File: src/rtl/comp_sampler_pkg.sv
// Shared definitions for the comparator sampler: filter FSM encoding,
// event-type constants and a small level-decode helper.
package comp_sampler_pkg;

    typedef enum logic [1:0] {
        ST_LOW    = 2'd0,
        PEND_HIGH = 2'd1,
        ST_HIGH   = 2'd2,
        PEND_LOW  = 2'd3
    } state_t;

    localparam logic EVT_RISE = 1'b1;
    localparam logic EVT_FALL = 1'b0;

    // The filtered level is high while settled high or while a fall is
    // still being qualified.
    function automatic logic state_is_high(state_t s);
        return (s == ST_HIGH) || (s == PEND_LOW);
    endfunction

endpackage

File: src/rtl/comp_sampler_if.sv
// Event output channel of the comparator sampler: valid/ready handshake
// carrying edge type and timestamp, plus the sticky dropped-event flag.
interface comp_sampler_if #(
    parameter int CNT_W = 16
) ();

    logic             evt_valid;
    logic             evt_ready;
    logic             evt_type;
    logic [CNT_W-1:0] evt_time;
    logic             evt_ovf;

    modport master (
        output evt_valid,
        output evt_type,
        output evt_time,
        output evt_ovf,
        input  evt_ready
    );

    modport slave (
        input  evt_valid,
        input  evt_type,
        input  evt_time,
        input  evt_ovf,
        output evt_ready
    );

endinterface

File: src/rtl/comp_sync.sv
// Multi-flop synchroniser bringing the asynchronous comparator output
// into the clock domain. Only the last stage is used downstream.
module comp_sync #(
    parameter int SYNC_STAGES = 2
) (
    input  logic clock,
    input  logic resetb,
    input  logic async_in,
    output logic samp
);

    logic [SYNC_STAGES-1:0] sync_q;

    // Shift the raw comparator level through the synchroniser chain.
    always_ff @(posedge clock or negedge resetb) begin
        if (!resetb) begin
            sync_q <= '0;
        end else begin
            sync_q <= {sync_q[SYNC_STAGES-2:0], async_in};
        end
    end

    assign samp = sync_q[SYNC_STAGES-1];

endmodule

File: src/rtl/comp_sampler.sv
// Comparator sampler: synchronises comp_in, glitch-filters it with a
// programmable stable-cycle count, reports accepted edges as pulses,
// saturating counts and a one-deep event register with overflow flag.
// Optional build macro COMP_SAMPLER_TIMESTAMP_EN adds a free-running
// timer whose value is captured into evt_time; otherwise evt_time is 0.
// The evt interface instance must be built with the same CNT_W.
module comp_sampler
    import comp_sampler_pkg::*;
#(
    parameter int SYNC_STAGES = 2,
    parameter int FILT_W      = 8,
    parameter int CNT_W       = 16
) (
    input  logic              clock,
    input  logic              resetb,
    input  logic              comp_in,
    input  logic              enable,
    input  logic [FILT_W-1:0] filt_len,
    input  logic              clear,
    output logic              level_o,
    output logic              rise_o,
    output logic              fall_o,
    output logic [CNT_W-1:0]  rise_cnt,
    output logic [CNT_W-1:0]  fall_cnt,
    comp_sampler_if.master    evt
);

    logic              samp;
    state_t            state, state_nxt;
    logic [FILT_W-1:0] filt_cnt, filt_cnt_nxt;
    logic [FILT_W-1:0] filt_lim, filt_lim_nxt;
    logic              accept_rise, accept_fall;
    logic [CNT_W-1:0]  stamp;

    comp_sync #(
        .SYNC_STAGES (SYNC_STAGES)
    ) u_sync (
        .clock    (clock),
        .resetb   (resetb),
        .async_in (comp_in),
        .samp     (samp)
    );

`ifdef COMP_SAMPLER_TIMESTAMP_EN
    logic [CNT_W-1:0] timer;

    // Free-running wrapping timer, only reset clears it.
    always_ff @(posedge clock or negedge resetb) begin
        if (!resetb) begin
            timer <= '0;
        end else begin
            timer <= timer + CNT_W'(1);
        end
    end

    assign stamp = timer;
`else
    assign stamp = '0;
`endif

    // Filter FSM next state; the limit is latched on pending entry so later
    // filt_len changes do not disturb a qualification already in progress.
    always_comb begin
        state_nxt    = state;
        filt_cnt_nxt = filt_cnt;
        filt_lim_nxt = filt_lim;
        accept_rise  = 1'b0;
        accept_fall  = 1'b0;
        if (!enable) begin
            state_nxt    = samp ? ST_HIGH : ST_LOW;
            filt_cnt_nxt = '0;
        end else begin
            case (state)
                ST_LOW: begin
                    if (samp) begin
                        state_nxt    = PEND_HIGH;
                        filt_cnt_nxt = '0;
                        filt_lim_nxt = filt_len;
                    end
                end
                PEND_HIGH: begin
                    if (!samp) begin
                        state_nxt = ST_LOW;
                    end else if (filt_cnt == filt_lim) begin
                        state_nxt   = ST_HIGH;
                        accept_rise = 1'b1;
                    end else begin
                        filt_cnt_nxt = filt_cnt + FILT_W'(1);
                    end
                end
                ST_HIGH: begin
                    if (!samp) begin
                        state_nxt    = PEND_LOW;
                        filt_cnt_nxt = '0;
                        filt_lim_nxt = filt_len;
                    end
                end
                PEND_LOW: begin
                    if (samp) begin
                        state_nxt = ST_HIGH;
                    end else if (filt_cnt == filt_lim) begin
                        state_nxt   = ST_LOW;
                        accept_fall = 1'b1;
                    end else begin
                        filt_cnt_nxt = filt_cnt + FILT_W'(1);
                    end
                end
                default: state_nxt = ST_LOW;
            endcase
        end
    end

    // FSM registers and the edge pulses, registered on the same edge as the level.
    always_ff @(posedge clock or negedge resetb) begin
        if (!resetb) begin
            state    <= ST_LOW;
            filt_cnt <= '0;
            filt_lim <= '0;
            rise_o   <= 1'b0;
            fall_o   <= 1'b0;
        end else begin
            state    <= state_nxt;
            filt_cnt <= filt_cnt_nxt;
            filt_lim <= filt_lim_nxt;
            rise_o   <= accept_rise;
            fall_o   <= accept_fall;
        end
    end

    assign level_o = state_is_high(state);

    // Saturating edge counters; clear wins over a same-cycle edge.
    always_ff @(posedge clock or negedge resetb) begin
        if (!resetb) begin
            rise_cnt <= '0;
            fall_cnt <= '0;
        end else if (clear) begin
            rise_cnt <= '0;
            fall_cnt <= '0;
        end else begin
            if (accept_rise && (rise_cnt != '1)) begin
                rise_cnt <= rise_cnt + CNT_W'(1);
            end
            if (accept_fall && (fall_cnt != '1)) begin
                fall_cnt <= fall_cnt + CNT_W'(1);
            end
        end
    end

    // One-deep event register: load when free or emptied this cycle, else flag a drop.
    always_ff @(posedge clock or negedge resetb) begin
        if (!resetb) begin
            evt.evt_valid <= 1'b0;
            evt.evt_type  <= 1'b0;
            evt.evt_time  <= '0;
            evt.evt_ovf   <= 1'b0;
        end else if (clear) begin
            evt.evt_valid <= 1'b0;
            evt.evt_ovf   <= 1'b0;
        end else if (accept_rise || accept_fall) begin
            if (!evt.evt_valid || evt.evt_ready) begin
                evt.evt_valid <= 1'b1;
                evt.evt_type  <= accept_rise ? EVT_RISE : EVT_FALL;
                evt.evt_time  <= stamp;
            end else begin
                evt.evt_ovf   <= 1'b1;
            end
        end else if (evt.evt_valid && evt.evt_ready) begin
            evt.evt_valid <= 1'b0;
        end
    end

endmodule

File: src/flat_wrapper.sv
// flat-port wrapper written by rule: the top's interface ports become plain ports
module comp_sampler_flat import comp_sampler_pkg::*;
#(
    parameter int SYNC_STAGES = 2,
    parameter int FILT_W      = 8,
    parameter int CNT_W       = 16
)
  (clock, resetb, comp_in, enable, filt_len, clear, level_o, rise_o, fall_o, rise_cnt, fall_cnt, evt_evt_valid, evt_evt_type, evt_evt_time, evt_evt_ovf, evt_evt_ready);
  comp_sampler_if #(.CNT_W(CNT_W)) evt_i ();
  input  logic clock;
  input  logic resetb;
  input  logic comp_in;
  input  logic enable;
  input  logic [FILT_W-1:0] filt_len;
  input  logic clear;
  output logic level_o;
  output logic rise_o;
  output logic fall_o;
  output logic [CNT_W-1:0] rise_cnt;
  output logic [CNT_W-1:0] fall_cnt;
  output wire logic [$bits(evt_i.evt_valid)-1:0] evt_evt_valid;
  output wire logic [$bits(evt_i.evt_type)-1:0] evt_evt_type;
  output wire logic [$bits(evt_i.evt_time)-1:0] evt_evt_time;
  output wire logic [$bits(evt_i.evt_ovf)-1:0] evt_evt_ovf;
  input wire logic [$bits(evt_i.evt_ready)-1:0] evt_evt_ready;
  assign evt_evt_valid = evt_i.evt_valid;
  assign evt_evt_type = evt_i.evt_type;
  assign evt_evt_time = evt_i.evt_time;
  assign evt_evt_ovf = evt_i.evt_ovf;
  assign evt_i.evt_ready = evt_evt_ready;
  comp_sampler #(.SYNC_STAGES(SYNC_STAGES), .FILT_W(FILT_W), .CNT_W(CNT_W)) u_core (.clock(clock), .resetb(resetb), .comp_in(comp_in), .enable(enable), .filt_len(filt_len), .clear(clear), .level_o(level_o), .rise_o(rise_o), .fall_o(fall_o), .rise_cnt(rise_cnt), .fall_cnt(fall_cnt), .evt(evt_i));
endmodule
File: config.mk
export PLATFORM = ihp-sg13g2
export DESIGN_NAME = comp_sampler_flat
export DESIGN_NICKNAME = d
export VERILOG_FILES = /design/src/rtl/comp_sampler_pkg.sv /design/src/rtl/comp_sampler_if.sv /design/src/rtl/comp_sync.sv /design/src/rtl/comp_sampler.sv /design/src/flat_wrapper.sv
export SDC_FILE = /design/constraint.sdc
export NUM_CORES = 1
export LEC_CHECK = 0
export BUFFER_PORTS_ARGS = -buffer_cell sg13g2_buf_2
export CAP_MARGIN = 20
export CORE_AREA = 24 24 163 166
export CTS_CLUSTER_SIZE = 5
export DETAILED_ROUTE_END_ITERATION = 8
export DIE_AREA = 0 0 187 190
export HOLD_SLACK_MARGIN = 0.15
export PLACE_DENSITY = 0.55
export SYNTH_ARGS = -nofsm -noshare
export SYNTH_HDL_FRONTEND = slang
export SYNTH_SLANG_ARGS = --single-unit
File: constraint.sdc
create_clock -name clock -period 1.7 [get_ports clock]
set_input_delay 0.34 -clock clock [delete_from_list [all_inputs] [get_ports clock]]
set_output_delay 0.34 -clock clock [all_outputs]
set_load 0.02 [all_outputs]
Word level (Yosys, flattened, before mapping)

Index checks and enable logic that the tools add are counted.

Bits in registers: 57
Bits of input ports: 14
Output and inout port bits: 54

Add/sub/neg operators: 3
Equal/unequal tests: 16
Multiplexer cells: 38
Bitwise gates (word level): 1
Reduce and logical (&&, ||, !) cells: 19

Operator list:

| kind                  | number |
|---|---|
| $mux 16               | 4 |
| $mux 8                | 8 |
| $add 16x1->16 const B | 2 |
| $ne 16x16->1 const B  | 2 |
| $pmux 8 s4            | 1 |
| $mux 2                | 8 |
| $pmux 8 s2            | 1 |
| $mux 1                | 15 |
| $ne 3x3->1 const B    | 5 |
| $reduce_and 4->1      | 3 |
| $add 8x1->8 const B   | 1 |
| $eq 8x8->1            | 1 |
| $ne 4x3->1 const B    | 2 |
| $pmux 2 s4            | 1 |
| $reduce_bool 2->1     | 4 |
| $ne 2x2->1 const B    | 3 |
| $eq 2x2->1 const B    | 2 |
| $reduce_and 2->1      | 2 |
| $logic_and 1x1->1     | 3 |
| $logic_or 1x1->1      | 3 |
| $reduce_and 3->1      | 1 |
| $reduce_bool 3->1     | 1 |
| $eq 2x1->1 const B    | 1 |
| $logic_not 2->1       | 1 |
| 2 further kinds       | 2 |

Depth between registers and ports, before layout

Gate-level depths: netlist of run 1.

Word-level depth: 8
Mapped depth: 7
Depth with buffers taken out: 6

Modules after synthesis

A second synthesis of run 1 with hierarchy kept.

Cells, all modules: 334
Area total of the unflattened synthesis: 5628.3 µm²

Modules (own cells, without submodules):

| module       | times used | cells an instance | area an instance (µm²) | sequential area each (µm²) |
|---|---|---|---|---|
| comp_sampler | 1          | 332               | 5530.3                 | 2694.4 |
| comp_sync    | 1          | 2                 | 98.0                   | 98.0 |

Least setup slack after synthesis of run 1

Ideal clock, no wire load.

Path kind: input to register
Start point: input port enable
End point: register u_core.rise_cnt[10]
Arrival: 1141 ps
Slack: 437 ps
Stages: 7
Path buffers: 2
Cells stage by stage: and2_1 and3_1 nand3_1 buf_2 buf_4 nor3_1 mux2_1

Word-level cells in the longest chain between the ends: 3

RTL lines:

| element                            | RTL line            | RTL |
|---|---|---|
| from (decl)                        | flat_wrapper.sv:13  | `input logic enable;` |
| $mux 1                             | comp_sampler.sv:69  | `if (!enable) begin` |
| $logic_and 1x1->1                  | comp_sampler.sv:141 | `if (accept_rise && (rise_cnt != '1)) begin` |
| $reduce_bool 2->1 (no source line) | --                  |  |
| to (signal assigned)               | comp_sampler.sv:142 | `rise_cnt <= rise_cnt + CNT_W'(1);` |
| to (decl)                          | comp_sampler.sv:23  | `output logic [CNT_W-1:0] rise_cnt,` |

Every way passes these cells.
A chain may end at the register's enable or synchronous reset.

Worst setup path in the final report of run 1

Start point: register u_core.filt_cnt[1]
End point: register u_core.fall_cnt[4]

Word-level cells in the longest chain between the ends: 7

RTL lines:

| element                            | RTL line            | RTL |
|---|---|---|
| from (decl)                        | comp_sampler.sv:30  | `logic [FILT_W-1:0] filt_cnt, filt_cnt_nxt;` |
| from (signal assigned)             | comp_sampler.sv:123 | `filt_cnt <= filt_cnt_nxt;` |
| $eq 8x8->1                         | comp_sampler.sv:101 | `end else if (filt_cnt == filt_lim) begin` |
| $mux 1                             | comp_sampler.sv:101 |  |
| $mux 1                             | comp_sampler.sv:99  | `if (samp) begin` |
| $mux 1                             | comp_sampler.sv:73  | `case (state)` |
| $mux 1                             | comp_sampler.sv:69  |  |
| $logic_and 1x1->1                  | comp_sampler.sv:144 | `if (accept_fall && (fall_cnt != '1)) begin` |
| $reduce_bool 2->1 (no source line) | --                  |  |
| to (signal assigned)               | comp_sampler.sv:145 | `fall_cnt <= fall_cnt + CNT_W'(1);` |
| to (decl)                          | comp_sampler.sv:24  | `output logic [CNT_W-1:0] fall_cnt,` |

Every way passes these cells.

==> metrics.md, run 1 <==
| Metric | Value |
|---|---|
| CORE AREA | 18880 µm² |
| CP endpoint kind | register |
| Sequential area share after synthesis | 47.68% |
| Routed Antenna Nets | 0 |
| WHS Path Cells | 0 |
| CP Max Fanout | 7 |
| Synth Register Bits | 57 |
| Worst slack at placement | 0.1557 ns |
| Setup Skew | 0.007158 ns |
| Layout cell share with drive strength beyond 1 | 16.81% |
| Max-fanout violation count | 1 |
| Min Tclk post-route | 1.485 ns |
| RSZ-0062 raised after global routing | no |
| Post-CTS Setup Inserts | 0 |
| Multi-input logic area | 2667 µm² |
| Critical R2R Capture | u_core.fall_cnt[4] |
| Critical R2R Launch | u_core.filt_cnt[1] |
| Kind of critical path | register to register |
| Post-Syn Area | 5857 µm² |
| Setup_tns | 0 ns |
| Placed cell areas | 6403 µm² |
| Final setup violating endpoints | 0 |
| Routed Metal4 length | 220 µm |
| Filler Cells Inserted | 1185 |
| Max Fclk | 673.2 MHz |
| DRC | 0 |
| Hold Slack | 0.1919 ns |
| I/O Buffers | 51 |
| Total vias in the final route | 2798 |
| Required @ worst endpoint | 1.87 ns |
| Largest net degree at the start of global routing | 17 |
| Tot GR Track Use | 4.889% |
| Register-to-Register Path Depth | 6 |
| Power Density | 567.6 nW/µm² |
| Tapcells | 0 |
| Mapped Cells | 361 |
| Slew margin rel. | 84.62% |
| HPWL after DPL | 9.887 mm |
| Number of unique standard cell types used by synthesis | 34 |
| Most common cell after layout, fill and taps aside | dfrbpq_1 |
| Post-Layout Inst Area | 7207 µm² |
| Commonest cells after routing, fill and taps aside | 57 x dfrbpq_1, 51 x buf_2, 32 x inv_1 |
| YS warnings | 1 |
| Post-CTS Resized | 0 |
| Mean routed wirelength per cell | 28.05 µm |
| CP arrival | 1.66 ns |
| Max_cap viols | 0 |
| Total gr overflow | 0 |
| IO Count | 68 |
| CTS tree | built |
| DR iter-0 viols | 108 |
| Clock Latency Late Sink | 0.29 ns |
| Area Growth Syn to Fin | 23.05% |
| Hold worst-path end | u_core.u_sync.sync_q[1] |
| Die Span Y | 190 µm |
| Final worst slack | 0.2146 ns |
| Average via count per standard cell | 6.190 |
| Crit path from | u_core.filt_cnt[1] |
| Total Nets Final | 461 |
| GPL Wtd Cong | 0.4973 |
| Root buf cell | buf_8 |
| Total Routed Length | 12.68 mm |
| Period Utilization, post-route | 87.38% |
| Hold Crit Start | u_core.u_sync.sync_q[0] |
| Static leakage | 773.0 nW |
| # diodes | 0 |
| Row cnt | 36 |
| Failing checks | max-fanout violations |
| Htree depth | 4 |
| R2R Setup Slk | 0.21 ns |
| Slowest-stage cell, CP | and4_2 |
| Clock Tree Buf Depth | 2 |
| CTS clk-pin slew, worst paths | 0.03 ns |
| Top sig layer | Metal4 |
| Final Hold Fails | 0 |
| Register area | 2792 µm² |
| CP startpoint kind | register |
| Worst path max stage delay | 0.26 ns |
| Number of global-route vias before repair | 2939 |
| Inserted Clock Buffers | 17 |
| Avg Inst Size Synth | 16.22 µm² |
| Pre-Repair DR Iteration Count | 4 |
| Peak supply drop | 8261 µV |
| Status | complete, but fails checks |
| Tightest Pin Transition | 0.3857 ns |
| Slew Limit Fails | 0 |
| Initial antenna violation count | 0 |
| Non-Filler Instances | 452 |
| Die Wd | 187 µm |
| Initial Util | 31.03% |
| Crit-path cells | xnor2_1 > and4_2 > nand3_1 > buf_1 > nor4_1 > mux2_1 |
| Clk sinks | 57 |
| Inst Count DP | 427 |
| Die area | 35530 µm² |
| Hold WC Path Type | register to register |
| First-pass GRT wire length | 19.43 mm |
| Metal3 wire length | 6.166 mm |
| Wl on Metal2 | 6.290 mm |
-- logic make-up after synthesis --
group / after synthesis / share of synthesized area [%]
simple gates: 155 / 26.36
flops: 57 / 47.68
other cells: 1 / 0.1239
compound gates: 62 / 10.13
xor+xnor: 9 / 2.231
mux: 22 / 6.816
buf+inv: 55 / 6.661
-- area by class of cell --
type / instances / area share [%]
tie: 16 / 1.611
timing repair buffer: 81 / 9.668
multi-input combinational: 248 / 37.01
clock buffer: 17 / 10.40
inverter: 26 / 2.039
clock inverter: 7 / 0.5287
sequential: 57 / 38.75
-- cells in the mapped netlist, drive strengths merged --
| library cell | count | area (µm²) |
|---|---|---|
| nand3b | 1 | 12.70 |
| and2 | 9 | 81.65 |
| or4 | 5 | 72.58 |
| a22oi | 7 | 75.94 |
| a221oi | 2 | 29.03 |
| mux2 | 22 | 399.2 |
| nor2 | 21 | 152.4 |
| tielo | 1 | 7.258 |
| nor4 | 9 | 108.9 |
| inv | 26 | 147.0 |
| buf | 29 | 243.1 |
| dfrbpq | 57 | 2792 |
| nand2b | 3 | 27.22 |
| a21o | 2 | 25.40 |
| xnor2 | 9 | 130.6 |
| nor3 | 12 | 130.6 |
| and3 | 4 | 50.80 |
| o21ai | 26 | 235.9 |
| or2 | 1 | 9.072 |
| or3 | 9 | 114.3 |
| nand3 | 12 | 108.9 |
| and4 | 10 | 147.0 |
| nand2 | 24 | 174.2 |
| a21oi | 25 | 226.8 |
| nand4 | 20 | 217.7 |
| nor2b | 15 | 136.1 |
-- where the power goes --
| part | internal, mW | switching [mW] | total (mW) |
|---|---|---|---|
| clock | 1.42 | 0.515 | 1.93 |
| sequential | 1.89 | 0.0310 | 1.92 |
| combinational | 0.0918 | 0.142 | 0.234 |
-- state kept, by name, indices dropped and copies added (netlist names) --
signal                flops
u_core.fall_cnt          16
u_core.rise_cnt          16
u_core.filt_cnt           8
u_core.filt_lim           8
u_core.state              2
u_core.u_sync.sync_q      2
u_core.evt.evt_ovf        1
u_core.evt.evt_type       1
u_core.evt.evt_valid      1
u_core.fall_o             1
u_core.rise_o             1
-- worst max-delay path by stage --
stage / slack [ns] / endpoint
floorplan: 0.44 / u_core.rise_cnt[10]
global placement: 0.20 / u_core.fall_cnt[10]
detailed placement: 0.16 / u_core.fall_cnt[10]
CTS: 0.24 / u_core.fall_cnt[4]
global route: 0.08 / u_core.fall_cnt[4]
finish: 0.21 / u_core.fall_cnt[4]
-- metal layers --
layer	track usage (%)	vias up
Metal5	0	-
Metal4	0	0
Metal1	-	1478
Metal2	11.52	1290
Metal3	8.324	30
-- through the flow --
step | total power, mW | util (%)
after CTS | 4.126 | 38.18
after detailed placement | 2.170 | 33.92
final | 4.091 | 38.18
after global placement | 2.167 | 33.92
after global routing | 4.216 | 38.18
after floorplan | 2.096 | -
-- worst max-delay path: cells and delay by family (launching register included) --
kind | cells | cell delay [ns]
mux | 1 | 0.20
xor+xnor | 1 | 0.16
buf+inv | 1 | 0.17
flops | 1 | 0.25
simple gates | 3 | 0.59
-- repair_timing --
action,in CTS,in global routing
endpoints found under the setup margin,0,0
hold buffers,1,0
endpoints found under the hold margin,1,0
No activity file was read; power rests on OpenSTA's default activity.
==> run 2: changes to the inputs <==
CORE_AREA = 24 24 145 148   (was 24 24 163 166)
DIE_AREA = 0 0 169 172   (was 0 0 187 190)
PLACE_DENSITY = 0.68   (was 0.55)
==> metrics.md, run 2 (same netlist as run 1, synthesis figures left out) <==
| Metric | Value |
|---|---|
| Status | complete, but fails checks |
| Failing checks | max-fanout violations |
| CORE AREA | 14630 µm² |
| Slew margin rel. | 83.61% |
| Total Nets Final | 461 |
| Kind of critical path | register to register |
| Routed Antenna Nets | 0 |
| Register-to-Register Path Depth | 7 |
| Hold WC Path Type | register to register |
| Critical Path End | u_core.rise_cnt[10] |
| I/O Buffers | 51 |
| DRC | 0 |
| Required @ worst endpoint | 1.91 ns |
| Register area | 2792 µm² |
| DR iter-0 viols | 143 |
| Root buf cell | buf_4 |
| RSZ-0062 raised after global routing | no |
| Initial Util | 40.03% |
| Layout cell share with drive strength beyond 1 | 17.04% |
| Total gr overflow | 0 |
| Peak supply drop | 6466 µV |
| CP Max Fanout | 7 |
| Commonest cells after routing, fill and taps aside | 57 x dfrbpq_1, 53 x buf_2, 32 x inv_1 |
| IO Count | 68 |
| Die area | 29070 µm² |
| Largest net degree at the start of global routing | 17 |
| Tot GR Track Use | 5.759% |
| Max Fclk | 658.0 MHz |
| # diodes | 0 |
| Die Wd | 169 µm |
| CTS tree | built |
| Slew Limit Fails | 0 |
| Die Span Y | 172 µm |
| Final Hold Fails | 0 |
| CTS clk-pin slew, worst paths | 0.03 ns |
| Post-Layout Inst Area | 6846 µm² |
| Min Tclk post-route | 1.520 ns |
| HPWL after DPL | 9.392 mm |
| Period Utilization, post-route | 89.40% |
| Final setup violating endpoints | 0 |
| Clk sinks | 57 |
| Setup_tns | 0 ns |
| Wl on Metal2 | 6.600 mm |
| Most common cell after layout, fill and taps aside | dfrbpq_1 |
| Power Density | 479.0 nW/µm² |
| Inserted Clock Buffers | 17 |
| Average via count per standard cell | 6.279 |
| Hold Crit Start | u_core.u_sync.sync_q[0] |
| Number of global-route vias before repair | 2843 |
| Critical R2R Launch | u_core.filt_cnt[1] |
| Crit path from | u_core.filt_cnt[1] |
| Max_cap viols | 0 |
| Area Growth Syn to Fin | 16.88% |
| Mean routed wirelength per cell | 26.77 µm |
| Routed Metal4 length | 403 µm |
| Largest registers | u_core.fall_cnt: 16 flops, u_core.rise_cnt: 16 flops |
| Pre-Repair DR Iteration Count | 4 |
| Clock Tree Buf Depth | 2 |
| Row cnt | 32 |
| Setup Skew | 0.004345 ns |
| Critical R2R Capture | u_core.rise_cnt[10] |
| Total Routed Length | 12.10 mm |
| R2R Setup Slk | 0.18 ns |
| First-pass GRT wire length | 18.65 mm |
| Initial antenna violation count | 0 |
| GPL Wtd Cong | 0.5022 |
| Tapcells | 0 |
| Metal3 wire length | 5.060 mm |
| CP startpoint kind | register |
| CP arrival | 1.73 ns |
| Htree depth | 4 |
| Max-fanout violation count | 1 |
| Placed cell areas | 6399 µm² |
| Clock Latency Late Sink | 0.33 ns |
| Static leakage | 513.8 nW |
| Filler Cells Inserted | 900 |
| Tightest Pin Transition | 0.4110 ns |
| Total vias in the final route | 2838 |
| CP endpoint kind | register |
| Multi-input logic area | 2667 µm² |
run 2: final cells by class:
type / instances / area share (%)
Inverter: 26 / 2.147
Tie cell: 16 / 1.696
Clock inverter: 7 / 0.5566
Multi-Input combinational cell: 248 / 38.96
Timing Repair Buffer: 81 / 10.12
Clock buffer: 17 / 5.725
Sequential cell: 57 / 40.79
run 2: timing repair:
item | 4_1_cts | 5_1_grt
hold buffers | 1 | 0
gates resized for setup | 0 | 0
setup buffers | 0 | 0
endpoints found under the hold margin | 1 | 0
run 2: worst min path at each step:
stage	to	depth (start not counted)
after CTS	u_core.filt_lim[0]	2
final	u_core.u_sync.sync_q[1]	0
after global placement	u_core.u_sync.sync_q[1]	0
after floorplan	u_core.u_sync.sync_q[1]	0
after detailed placement	u_core.u_sync.sync_q[1]	0
after global routing	u_core.filt_lim[3]	2
run 2: layer usage:
| metal | vias to the layer above | part of all wire (%) | GRT usage [%] |
|---|---|---|---|
| Metal5 | - | 0.31 | 0 |
| Metal4 | 3 | 3.3 | 0 |
| Metal3 | 88 | 42 | 8.655 |
| Metal2 | 1270 | 55 | 15.20 |
| Metal1 | 1477 | - | - |
run 2: worst max-delay path, cell delays in order (launching register included):
cell      delay, ns
dfrbpq_1       0.25
xnor2_1        0.15
and4_2         0.25
nand3_1        0.11
buf_1          0.16
buf_1          0.14
nor3_1         0.15
mux2_1         0.19
run 2: power by group:
| group | internal [mW] | total, mW | switching, mW |
|---|---|---|---|
| clock | 0.720 | 1.12 | 0.404 |
| combinational | 0.0912 | 0.228 | 0.137 |
| sequential | 1.89 | 1.93 | 0.0358 |
| total | 2.70 | 3.28 | 0.577 |
run 2: metrics by stage:
| step | utilization, % | instances | power, mW | hold slack, ns | setup WS [ns] |
|---|---|---|---|---|---|
| after global routing | 46.79 | 452 | 3.400 | 0.1598 | 0.05479 |
| after CTS | 46.79 | 452 | 3.304 | 0.1784 | 0.2000 |
| after floorplan | - | 376 | 2.096 | 0.1836 | 0.4370 |
| after global placement | 43.74 | 427 | 2.162 | 0.1847 | 0.1970 |
| after detailed placement | 43.74 | 427 | 2.169 | 0.1845 | 0.1623 |
| final | 46.79 | 452 | 3.279 | 0.1925 | 0.1803 |
==> run 3: changes to the inputs <==
ABC_AREA = 1   (was not set)
CORE_AREA = 24 24 142 145   (was 24 24 145 148)
CTS_BUF_LIST = sg13g2_buf_8   (was not set)
DIE_AREA = 0 0 166 169   (was 0 0 169 172)
GPL_TIMING_DRIVEN = 0   (was not set)
==> metrics.md, run 3 <==
| Metric | Value |
|---|---|
| CP Buf/Inv Count | 2 |
| DRC | 0 |
| Die Wd | 166 µm |
| Most frequent CP cell | nand2_2 |
| CP Max Fanout | 8 |
| Root buf cell | buf_8 |
| Clock Latency Late Sink | 0.22 ns |
| Count leader, synth | nand2_1 |
| Total vias in the final route | 2934 |
| Failing checks | max-fanout violations |
| Critical R2R Launch | u_core.fall_cnt[2] |
| Final core area utilization | 52.64% |
| Mean routed wirelength per cell | 23.50 µm |
| Clock Tree Buf Depth | 2 |
| Row cnt | 31 |
| CORE AREA | 13780 µm² |
| Initial Util | 40.43% |
| CP arrival | 1.71 ns |
| Commonest cells post-synth | 72 x nand2_1, 57 x dfrbpq_1, 49 x inv_1, 34 x nand3_1, 31 x nor2_1 |
| Largest cells by area after synthesis | dfrbpq_1 50%, nand2_1 9.4%, nand3_1 5.5% |
| Tot GR Track Use | 6.011% |
| Layout cell share with drive strength beyond 1 | 22.22% |
| HPWL after DPL | 8.983 mm |
| Clk sinks | 57 |
| YS warnings | 1 |
| Inserted Clock Buffers | 17 |
| DR iter-0 viols | 151 |
| Pre-Repair DR Iteration Count | 4 |
| Metal3 wire length | 5.422 mm |
| Die Span Y | 169 µm |
| Number of global-route vias before repair | 2954 |
| Kind of critical path | register to register |
| Slew margin rel. | 90.44% |
| Commonest cells after routing, fill and taps aside | 82 x buf_1, 60 x nand2_1, 54 x inv_1, 54 x buf_2, 50 x dfrbpq_1 |
| I/O Buffers | 50 |
| Max Fclk | 622.7 MHz |
| Synth Flop Type | dfrbpq_1 |
| Power Density | 487.7 nW/µm² |
| Average via count per standard cell | 5.525 |
| Max_cap viols | 0 |
| Most common cell after layout, fill and taps aside | buf_1 |
| Post-Syn Area | 5572 µm² |
| Tapcells | 0 |
| Mapped Cells | 378 |
| Routed Metal4 length | 496 µm |
| Total Nets Final | 540 |
| Hold Slack | 0.1928 ns |
| Crit-path cells | inv_1 > nor3_2 > nand4_1 > nor3_2 > nand4_1 > nor3_2 > nand3_1 > nand2_2 > nand2_2 > buf_8 > nand2_2 > nand2_2 |
| Period Utilization, post-route | 94.47% |
| CP endpoint kind | register |
| Required @ worst endpoint | 1.81 ns |
| Min Tclk post-route | 1.606 ns |
| First-pass GRT wire length | 19.15 mm |
| Peak supply drop | 13120 µV |
| Synth Register Bits | 57 |
| Status | complete, but fails checks |
| Routed Antenna Nets | 0 |
| Largest net degree at the start of global routing | 17 |
| CTS clk-pin slew, worst paths | 0.03 ns |
| GPL Wtd Cong | 0.4988 |
| Largest registers | u_core.fall_cnt: 16 flops, u_core.rise_cnt: 16 flops |
| Hold WC Path Type | register to register |
| Max-fanout violation count | 1 |
| Sequential area share after synthesis | 50.11% |
| IO Count | 68 |
| Crit path from | u_core.fall_cnt[2] |
| Area Growth Syn to Fin | 30.19% |
| Total Routed Length | 12.48 mm |
| Share of the synthesized area in the top cell type | 50.11% |
| RSZ-0062 raised after global routing | yes |
| CP startpoint kind | register |
| Delay-heaviest family, CP | simple AND/OR/NAND/NOR gates |
| Total gr overflow | 0 |
| Static leakage | 445.4 nW |
| Cell taking the most area after synthesis | dfrbpq_1 |
| Htree depth | 4 |
| Worst path max stage delay | 0.20 ns |
| Slowest-stage cell, CP | dfrbpq_2 |
| Final setup violating endpoints | 0 |
| # diodes | 0 |
| Hold_buf cts | 0 |
| Final Hold Fails | 0 |
| Slew Limit Fails | 0 |
| Top sig layer | Metal4 |
| CTS tree | built |
| Placed cell areas | 6301 µm² |
| Post-Layout Inst Area | 7254 µm² |
| Initial antenna violation count | 0 |
| Tightest Pin Transition | 0.2398 ns |
| Avg Inst Size Synth | 14.74 µm² |
| Setup Skew | 0.002689 ns |
| Die area | 28050 µm² |
| Hold Crit Start | u_core.u_sync.sync_q[0] |
| Wl on Metal2 | 6.559 mm |
| Number of unique standard cell types used by synthesis | 25 |
run 3: timing repair:
item                                    in CTS  in global routing
setup buffers                               44                 12
endpoints found under the setup margin      30                 29
gates resized for setup                     12                 29
pin swaps                                   15                 17
run 3: final cells by class:
type | instances | area [µm²]
Buffer | 26 | 221.4
Clock buffer | 17 | 401.0
Clock inverter | 7 | 38.10
Fill cell | 801 | 6526
Inverter | 49 | 270.3
Multi-Input combinational cell | 243 | 2353
Sequential cell | 57 | 2805
Tie cell | 16 | 116.1
Timing Repair Buffer | 116 | 1049
run 3: power by group:
group	switching [mW]	internal [mW]	total [mW]
clock network	0.416	0.737	1.15
logic	0.179	0.159	0.338
registers	0.0568	1.99	2.05
total	0.651	2.89	3.54
run 3: kinds of logic (layout without fill, tap and decap cells):
| kind of cell | count (synthesis) | after routing | synth area share, % |
|---|---|---|---|
| and+or+nand+nor | 195 | 195 | 30.06 |
| xor gates and xnor gates | 12 | 12 | 3.126 |
| DFF | 57 | 57 | 50.11 |
| buffers and inverters | 77 | 215 | 9.150 |
| other | 1 | 16 | 0.1303 |
| muxes | 9 | 9 | 2.931 |
| AOI/OAI and AO/OA | 27 | 27 | 4.493 |
run 3: final timing paths:
kind	to	slack [ns]	depth (start not counted)
hold reg to reg	u_core.u_sync.sync_q[1]	0.19	0
hold / removal	u_core.u_sync.sync_q[1]	0.19	0
setup reg to reg	u_core.fall_cnt[11]	0.09	12
max in group asynchronous	u_core.evt.evt_type	0.79	4
min in group asynchronous	u_core.u_sync.sync_q[0]	0.56	3
setup / recovery	u_core.fall_cnt[11]	0.09	12
run 3: layer usage:
metal	vias to the layer above	global-route usage, %
Metal2	1301	15.24
Metal4	0	0.4319
Metal5	-	0
Metal3	93	9.154
Metal1	1540	-
run 3: metrics by stage:
stage	setup TNS, ns	std cells	setup WS [ns]	power, mW
CTS	0	531	0.003252	3.537
finish	0	531	0.09399	3.538
global route	-0.1978	531	-0.02812	3.661
detailed placement	-11.32	465	-0.4867	2.377
global placement	-6.152	443	-0.2731	2.355
floorplan	-0.08163	393	-0.008878	2.274
